### src/rtl/hs_pkg.sv
// Shared types for the handshake byte FIFO.
// Occupancy decode helper used by the FIFO controller.
package hs_pkg;

   parameter int HS_DATA_W = 8;

   typedef logic [HS_DATA_W-1:0] hs_data_t;

   typedef enum {HS_EMPTY, HS_PARTIAL, HS_FULL} hs_occ_e;

   function automatic hs_occ_e hs_occ(
      input int unsigned cnt,
      input int unsigned depth
   );
      if (cnt == 0) return HS_EMPTY;
      if (cnt >= depth) return HS_FULL;
      return HS_PARTIAL;
   endfunction

endpackage

### src/rtl/hs_fifo_mem.sv
// DEPTH x DATA_W register array: one write port, one async read port.
// Contents are not reset; validity is tracked by the controller.
module hs_fifo_mem
   import hs_pkg::*;
#(
   parameter int DATA_W = HS_DATA_W,
   parameter int DEPTH  = 4,
   parameter int AW     = $clog2(DEPTH)
) (
   input  logic              clk,
   input  logic              i_we,
   input  logic [AW-1:0]     i_waddr,
   input  logic [DATA_W-1:0] i_wdata,
   input  logic [AW-1:0]     i_raddr,
   output logic [DATA_W-1:0] o_rdata
);

   logic [DATA_W-1:0] r_mem [DEPTH];

   always_ff @(posedge clk) begin
      if (i_we) r_mem[i_waddr] <= i_wdata;
   end

   assign o_rdata = r_mem[i_raddr];

endmodule

### src/rtl/hs_byte_fifo.sv
// First-word-fall-through byte FIFO with registered in_ready.
// Optional SVA checkers: define HS_BYTE_FIFO_ASSERT_EN.
module hs_byte_fifo
   import hs_pkg::*;
#(
   parameter int DATA_W = HS_DATA_W,
   parameter int DEPTH  = 4,
   parameter int PW     = $clog2(DEPTH),
   parameter int CW     = $clog2(DEPTH) + 1
) (
   input  logic              clk,
   input  logic              rst,
   input  logic              in_valid,
   output logic              in_ready,
   input  logic [DATA_W-1:0] in_data,
   output logic              out_valid,
   input  logic              out_ready,
   output logic [DATA_W-1:0] out_data,
   output logic [CW-1:0]     count
);

   localparam logic [CW-1:0] ONE   = CW'(1);
   localparam logic [CW-1:0] FULLC = CW'(DEPTH);

   logic [PW-1:0]     r_wr_ptr;
   logic [PW-1:0]     r_rd_ptr;
   logic [CW-1:0]     r_count;
   logic              r_in_ready;
   logic [CW-1:0]     w_cnt_nxt;
   logic              w_push;
   logic              w_pop;
   logic              w_out_valid;
   logic [DATA_W-1:0] w_rd_data;
   hs_occ_e           w_occ;

   assign w_occ       = hs_occ(32'(r_count), DEPTH);
   assign w_out_valid = (w_occ != HS_EMPTY);
   assign w_push      = in_valid & r_in_ready;
   assign w_pop       = w_out_valid & out_ready;

   always_comb begin
      w_cnt_nxt = r_count;
      unique case ({w_push, w_pop})
         2'b10:   w_cnt_nxt = r_count + ONE;
         2'b01:   w_cnt_nxt = r_count - ONE;
         default: w_cnt_nxt = r_count;
      endcase
   end

   always_ff @(posedge clk) begin
      if (rst) begin
         r_wr_ptr   <= '0;
         r_rd_ptr   <= '0;
         r_count    <= '0;
         r_in_ready <= 1'b0;
      end else begin
         if (w_push) r_wr_ptr <= r_wr_ptr + 1'b1;
         if (w_pop)  r_rd_ptr <= r_rd_ptr + 1'b1;
         r_count    <= w_cnt_nxt;
         r_in_ready <= (w_cnt_nxt != FULLC);
      end
   end

   hs_fifo_mem #(
      .DATA_W (DATA_W),
      .DEPTH  (DEPTH),
      .AW     (PW)
   ) u_mem (
      .clk     (clk),
      .i_we    (w_push),
      .i_waddr (r_wr_ptr),
      .i_wdata (in_data),
      .i_raddr (r_rd_ptr),
      .o_rdata (w_rd_data)
   );

   // Zero the head when empty so stale storage never leaks out.
   assign out_data  = w_out_valid ? w_rd_data : '0;
   assign out_valid = w_out_valid;
   assign in_ready  = r_in_ready;
   assign count     = r_count;

`ifdef HS_BYTE_FIFO_ASSERT_EN
   a_stall: assert property (
      @(posedge clk) disable iff (rst)
      out_valid && !out_ready |=> out_valid && $stable(out_data)
   ) else $error("hs_byte_fifo: stall stability violated");

   a_cnt: assert property (
      @(posedge clk) disable iff (rst)
      r_count <= FULLC
   ) else $error("hs_byte_fifo: count above DEPTH");

   a_rdy: assert property (
      @(posedge clk) disable iff (rst)
      !(r_in_ready && w_occ == HS_FULL)
   ) else $error("hs_byte_fifo: in_ready while full");
`else
   // Default build carries no checkers.
`endif

endmodule

### config.mk
export PLATFORM = ihp-sg13g2
export DESIGN_NAME = hs_byte_fifo
export DESIGN_NICKNAME = d
export VERILOG_FILES = /design/src/rtl/hs_pkg.sv /design/src/rtl/hs_fifo_mem.sv /design/src/rtl/hs_byte_fifo.sv
export SDC_FILE = /design/constraint.sdc
export NUM_CORES = 1
export LEC_CHECK = 0
export BUFFER_PORTS_ARGS = -buffer_cell sg13g2_buf_2
export CAP_MARGIN = 20
export CORE_ASPECT_RATIO = 1.4
export CORE_MARGIN = 35
export CORE_UTILIZATION = 45
export CTS_CLUSTER_SIZE = 6
export DETAILED_ROUTE_END_ITERATION = 6
export PLACE_DENSITY = 0.7
export RECOVER_POWER = 100
export SLEW_MARGIN = 20
export SYNTH_ARGS = -nofsm -noshare
export SYNTH_HDL_FRONTEND = slang
export SYNTH_SLANG_ARGS = --single-unit
### constraint.sdc
create_clock -name clk -period 1.2 [get_ports clk]
set_input_delay 0.24 -clock clk [delete_from_list [all_inputs] [get_ports clk]]
set_output_delay 0.24 -clock clk [all_outputs]
set_load 0.02 [all_outputs]
==> results of run 1 <==
==> report_power, final <==
| part | internal, W | switching [W] |
|---|---|---|
| combinational | 0.000345 | 0.000217 |
| sequential | 0.00223 | 0.0000958 |
| clock | 0.000290 | 0.000316 |
==> registers in the layout, summed over array words and instances (netlist names), named ones only <==
signal,cells
count,3
in_ready,1
r_wr_ptr,2
r_rd_ptr,2
u_mem.r_mem,32
==> cell usage in the layout, fill, tap and decap left out, types with 4 or more instances in the layout <==
cell type  count
and2_1        10
tiehi         42
buf_8          7
buf_1         14
dfrbpq_1      39
buf_4         11
inv_1          9
mux4_1         8
mux2_1        32
nor2_1         8
nor4_1         4
buf_2         13
==> final cells by class <==
class / instances / area (um^2)
sequential: 42 / 2060
timing repair buffer: 36 / 414
inverter: 3 / 16.3
clock buffer: 9 / 131
clock inverter: 6 / 32.7
multi-input combinational: 87 / 1360
fill: 376 / 2990
tie: 42 / 305
==> kinds of logic after synthesis <==
logic type	after synthesis	synth area share [%]
DFF	42	58.8
AOI/OAI and AO/OA	4	1.35
muxes	40	25.3
and+or+nand+nor	37	10.3
other	1	0.207
xor gates and xnor gates	6	2.49
buffers and inverters	8	1.66
==> metal layers <==
layer / track usage [%] / wire length (um) / vias to the layer above / part of all wire (%)
Metal1: - / - / 669 / -
Metal2: 8.80 / 3510 / 547 / 57
Metal3: 5.43 / 2560 / 16 / 42
Metal4: 0 / 91 / 0 / 1.5
Metal5: 0 / 0 / - / 0
==> cells in the mapped netlist (all sizes together) <==
cell type / instances / area [um^2]
xor2: 3 / 43.5
tiehi: 1 / 7.26
or2: 1 / 9.07
inv: 3 / 16.3
xnor2: 3 / 43.5
mux4: 8 / 305
nand2b: 1 / 9.07
nor4: 4 / 43.5
nand3: 3 / 27.2
nand2: 2 / 18.1
or3: 1 / 12.7
a21oi: 2 / 18.1
and3: 1 / 12.7
and4: 1 / 14.5
mux2: 32 / 581
dfrbpq: 42 / 2060
nand4: 1 / 10.9
a221oi: 2 / 29.0
and2: 10 / 90.7
buf: 5 / 41.7
nor3: 2 / 32.7
nor2: 9 / 68.9
nor2b: 1 / 9.07
==> final timing paths <==
path	to	slack (ns)	depth (start not counted)
setup / recovery	out_data[7]	0.04	4
hold / removal	r_wr_ptr[1]	0.16	2
setup reg to reg	u_mem.r_mem[2][5]	0.10	4
hold reg to reg	u_mem.r_mem[2][4]	0.32	1
==> per-stage QoR <==
step                power (W)  hold WS, ns  utilization, %  setup TNS (ns)  instances
floorplan             0.00268        0.299               -               0        179
global placement      0.00282        0.308            55.3               0        205
detailed placement    0.00285        0.312            55.3               0        205
CTS                   0.00347        0.145            58.0               0        222
global route          0.00363        0.135            59.1          -0.149        225
finish                0.00349        0.157            59.1               0        225
==> worst reg2reg max path, stage by stage, from the launching register on <==
cell      delay, ns
dfrbpq_1       0.20
nand2_1        0.16
nor3_1         0.12
buf_1          0.28
mux2_1         0.23
==> what timing repair did <==
| action | 4_1_cts | 5_1_grt |
|---|---|---|
| endpoints found under the setup margin | 9 | 8 |
| resized for setup | 5 | 8 |
| pin swaps | 1 | 1 |
| setup buffers | 2 | 3 |
==> run metrics, run 1 <==
outcome finished clean; CTS Hold Bufs 0; critical path launch point type flip-flop; syn avg cell area 25.4 um^2; Placer Congestion roughly 0.49; root buffer cell buf_4; share of cells above drive strength 1 between 15 and 20%; nets roughly 230; min-delay worst type in2reg; pre-CTS WS between 0.08 and 0.09 ns; Vias/cell about 5.5; max-cap violations 0; Clock transition at path regs approximately 0.050 ns; placed inst area 4050 um^2; Buf/Inv on CP 2; tap cells 0; Layout area overhead 23.4%; pwr dens 808 nW/um^2; delay-heaviest family, CP multiplexers; fin worst setup slack between 0.03 and 0.04 ns; worst hold start rst; via count 1232; Num CTS Buffers 9; FF+latch count, synth 42; CTS tree done; Core ar. 7310 um^2; RSZ-0062 raised after global routing true; period utilization a little over nine tenths; Final Cell Area approximately 4300 um^2; grt ovf 0; wire per inst approximately 27 um; Tot GR Track Use 3.47%; minimum clock period roughly 1.2 ns; DP Wirelength 4770 um; Seq/Total Area, Yosys 58.8%; worst-skew pair later-pin latency 0.22 ns; Syn Std Cell Area ~3500 um^2; Die Y 174 um; distinct cell type count after synthesis 26; max-fanout violation count 0; maximum level of the CTS H-tree 3; worst r2r src in_ready; skew final approximately 0.0042 ns; crit path capture type output port; Highest Clock Rate 859 MHz; 1st-iter DRT viols between 40 and 50; vias in the first global route 1399; max incr delay on CP around 0.23 ns; Crit-path slowest cell mux4_1; first-pass GRT wire length a little under 10000 um; Sink Count 42; # setup viols final 0; DRT Pass-1 Iters 4; Die W 145 um; Ys Warns 1; antenna fix cells 0; worst slew pin tran about 0.30 ns; initial antenna violation count 0; Crit Path Max Fanout 6; die area 25200 um^2; crit path kind reg2out; io pins 25; Slew HR about 88%; largest buffer count on any clock path 2; Post-DRT Antenna Nets 0; Leak around 210 nW; Placement Rows 26; cell chain of the critical path buf_8, mux4_1, and2_1, buf_8; Peak VDD IR 3720 uV; Post-route DRC 0; max-slew violations 0; worst path required time 0.96 ns; most common cell type on the critical path buf_8; Initial Util between 40% and 50%; total wire length about 6200 um; Hold Violations, Final 0; pin count of the biggest net entering global routing 9; CP arrival roughly 0.9 ns; Synth Instances approximately 140; I/O Buffers 24
Power figures use the tool's default switching activity.
==> run 2: changes to the inputs <==
--- a/config.mk
+++ b/config.mk
@@ -7,14 +7,13 @@
 export LEC_CHECK = 0
 export BUFFER_PORTS_ARGS = -buffer_cell sg13g2_buf_2
 export CAP_MARGIN = 20
-export CORE_ASPECT_RATIO = 1.4
+export CORE_ASPECT_RATIO = 1.5
 export CORE_MARGIN = 35
 export CORE_UTILIZATION = 45
 export CTS_CLUSTER_SIZE = 6
 export DETAILED_ROUTE_END_ITERATION = 6
 export PLACE_DENSITY = 0.7
 export RECOVER_POWER = 100
-export SLEW_MARGIN = 20
 export SYNTH_ARGS = -nofsm -noshare
 export SYNTH_HDL_FRONTEND = slang
 export SYNTH_SLANG_ARGS = --single-unit
==> run metrics, run 2 (same netlist as run 1, synthesis figures left out) <==
Sink Count 42; total wire length 6150 um; Layout area overhead 22.4%; outcome finished clean; CP arrival ~0.93 ns; NetSw ~0.00063 W; initial antenna violation count 0; Hold Violations, Final 0; largest buffer count on any clock path 2; CTS tree done; cell chain of the critical path buf_16, mux4_1, and2_1, buf_8; Clock transition at path regs 0.04 ns; root buffer cell buf_4; Clock power frac 17.5%; CTS Hold Bufs 0; DRT Pass-1 Iters 4; maximum level of the CTS H-tree 3; max-cap violations 0; Slew HR 88.3%; worst slew pin tran a little under 0.3 ns; wire per inst 27.6 um; antenna fix cells 0; Sequential Power Share roughly 67%; crit path capture type output port; grt ovf 0; share of cells above drive strength 1 15.7%; Core ar. between 7000 and 8000 um^2; pre-CTS WS ~0.083 ns; Peak VDD IR about 7200 uV; Post-route DRC 0; min-delay worst type in2reg; Highest Clock Rate between 800 and 900 MHz; pwr dens 811 nW/um^2; I/O Buffers 24; Die W about 140 um; Tot GR Track Use under 10%; Most flops, register u_mem.r_mem; worst-skew pair later-pin latency around 0.23 ns; period utilization ~97%; pin count of the biggest net entering global routing 9; vias in the first global route between 1000 and 1500; Filler cells ~380; first-pass GRT wire length between 9000 and 10000 um; Crit Path Max Fanout 8; minimum clock period around 1.2 ns; tap cells 0; Vias/cell 5.61; commonest non-fill, non-tap cell in the layout tiehi; Hold Slack ~0.16 ns; Crit-path slowest cell mux4_1; RSZ-0062 raised after global routing true; Placer Congestion around 0.50; max reg flops 32; Comb power frac between 15 and 20%; nets about 230; # setup viols final 0; Buf/Inv on CP 2; P_int between 0.002 and 0.003 W; max-fanout violation count 0; Post-DRT Antenna Nets 0; io pins 25; fin worst setup slack approximately 0.031 ns; Num CTS Buffers 9; commonest non-fill, non-tap cells in the layout tiehi (42), dfrbpq_1 (38), mux2_1 (32); worst path required time about 0.96 ns; Initial Util a little under half; Die Y between 150 and 200 um; switching share of power between 15 and 20%; critical path launch point type flip-flop; Placement Rows 27; max incr delay on CP 0.22 ns; crit path kind reg2out; 1st-iter DRT viols 66; skew final around 0.0067 ns; delay-heaviest family, CP multiplexers; die area between 20000 and 30000 um^2; max-slew violations 0; via count between 1000 and 1500; Leak between 200 and 250 nW; DP Wirelength around 4700 um
run 2: cell count changes in the layout (fill, tap and decap cells not counted), sizes merged:
cell	delta
buf	-2
run 2: final timing paths:
| path | start | endpoint | slack [ns] | depth (start not counted) |
|---|---|---|---|---|
| setup / recovery | flip-flop | out_data[5] | 0.03 | 4 |
| hold / removal | rst | flip-flop | 0.16 | 2 |
| setup reg to reg | in_ready | u_mem.r_mem[0][3] | 0.10 | 4 |
| hold reg to reg | u_mem.r_mem[1][0] | u_mem.r_mem[1][0] | 0.32 | 1 |
run 2: repair_timing:
item,CTS,global route
gates resized for setup,7,5
setup endpoints to repair,9,8
pin swaps,1,1
setup buffers,1,2
run 2: worst reg2reg max path, stage by stage, from the launching register on:
cell,delay (ns)
dfrbpq_1,0.20
nand2_1,0.15
nor3_1,0.13
buf_1,0.28
mux2_1,0.23
run 2: power by group through the flow:
stage	clock network (W)	registers [W]	logic, W
3_5_place_dp	0	0.00235	0.000506
2_1_floorplan	0	0.00231	0.000364
5_1_grt	0.000681	0.00234	0.000591
6_report	0.000609	0.00232	0.000544
3_3_place_gp	0	0.00233	0.000489
4_1_cts	0.000626	0.00233	0.000531
run 2: final cells by class:
cell class	instances	area (um^2)	area share, %
Sequential cell	42	2060	48.2
Multi-Input combinational cell	87	1360	31.8
Timing Repair Buffer	34	376	8.76
Tie cell	42	305	7.11
Clock buffer	9	131	3.05
Clock inverter	6	32.7	0.762
Inverter	3	16.3	0.381
run 2: layer usage:
metal / track usage [%] / vias up / wire length, um
Metal2: 9.33 / 564 / 3590
Metal5: 0 / - / 0
Metal4: 0 / 0 / 112
Metal1: - / 664 / -
Metal3: 5.03 / 23 / 2450
run 2: through the flow:
step	utilization (%)	cells	cell area [um^2]	power (W)	setup TNS, ns
6_report	58.7	223	4290	0.00348	0
5_1_grt	58.7	223	4290	0.00362	-0.134
4_1_cts	58.3	221	4250	0.00349	0
3_5_place_dp	55.3	205	4040	0.00285	0
3_3_place_gp	55.3	205	4040	0.00282	0
2_1_floorplan	-	179	3800	0.00268	0
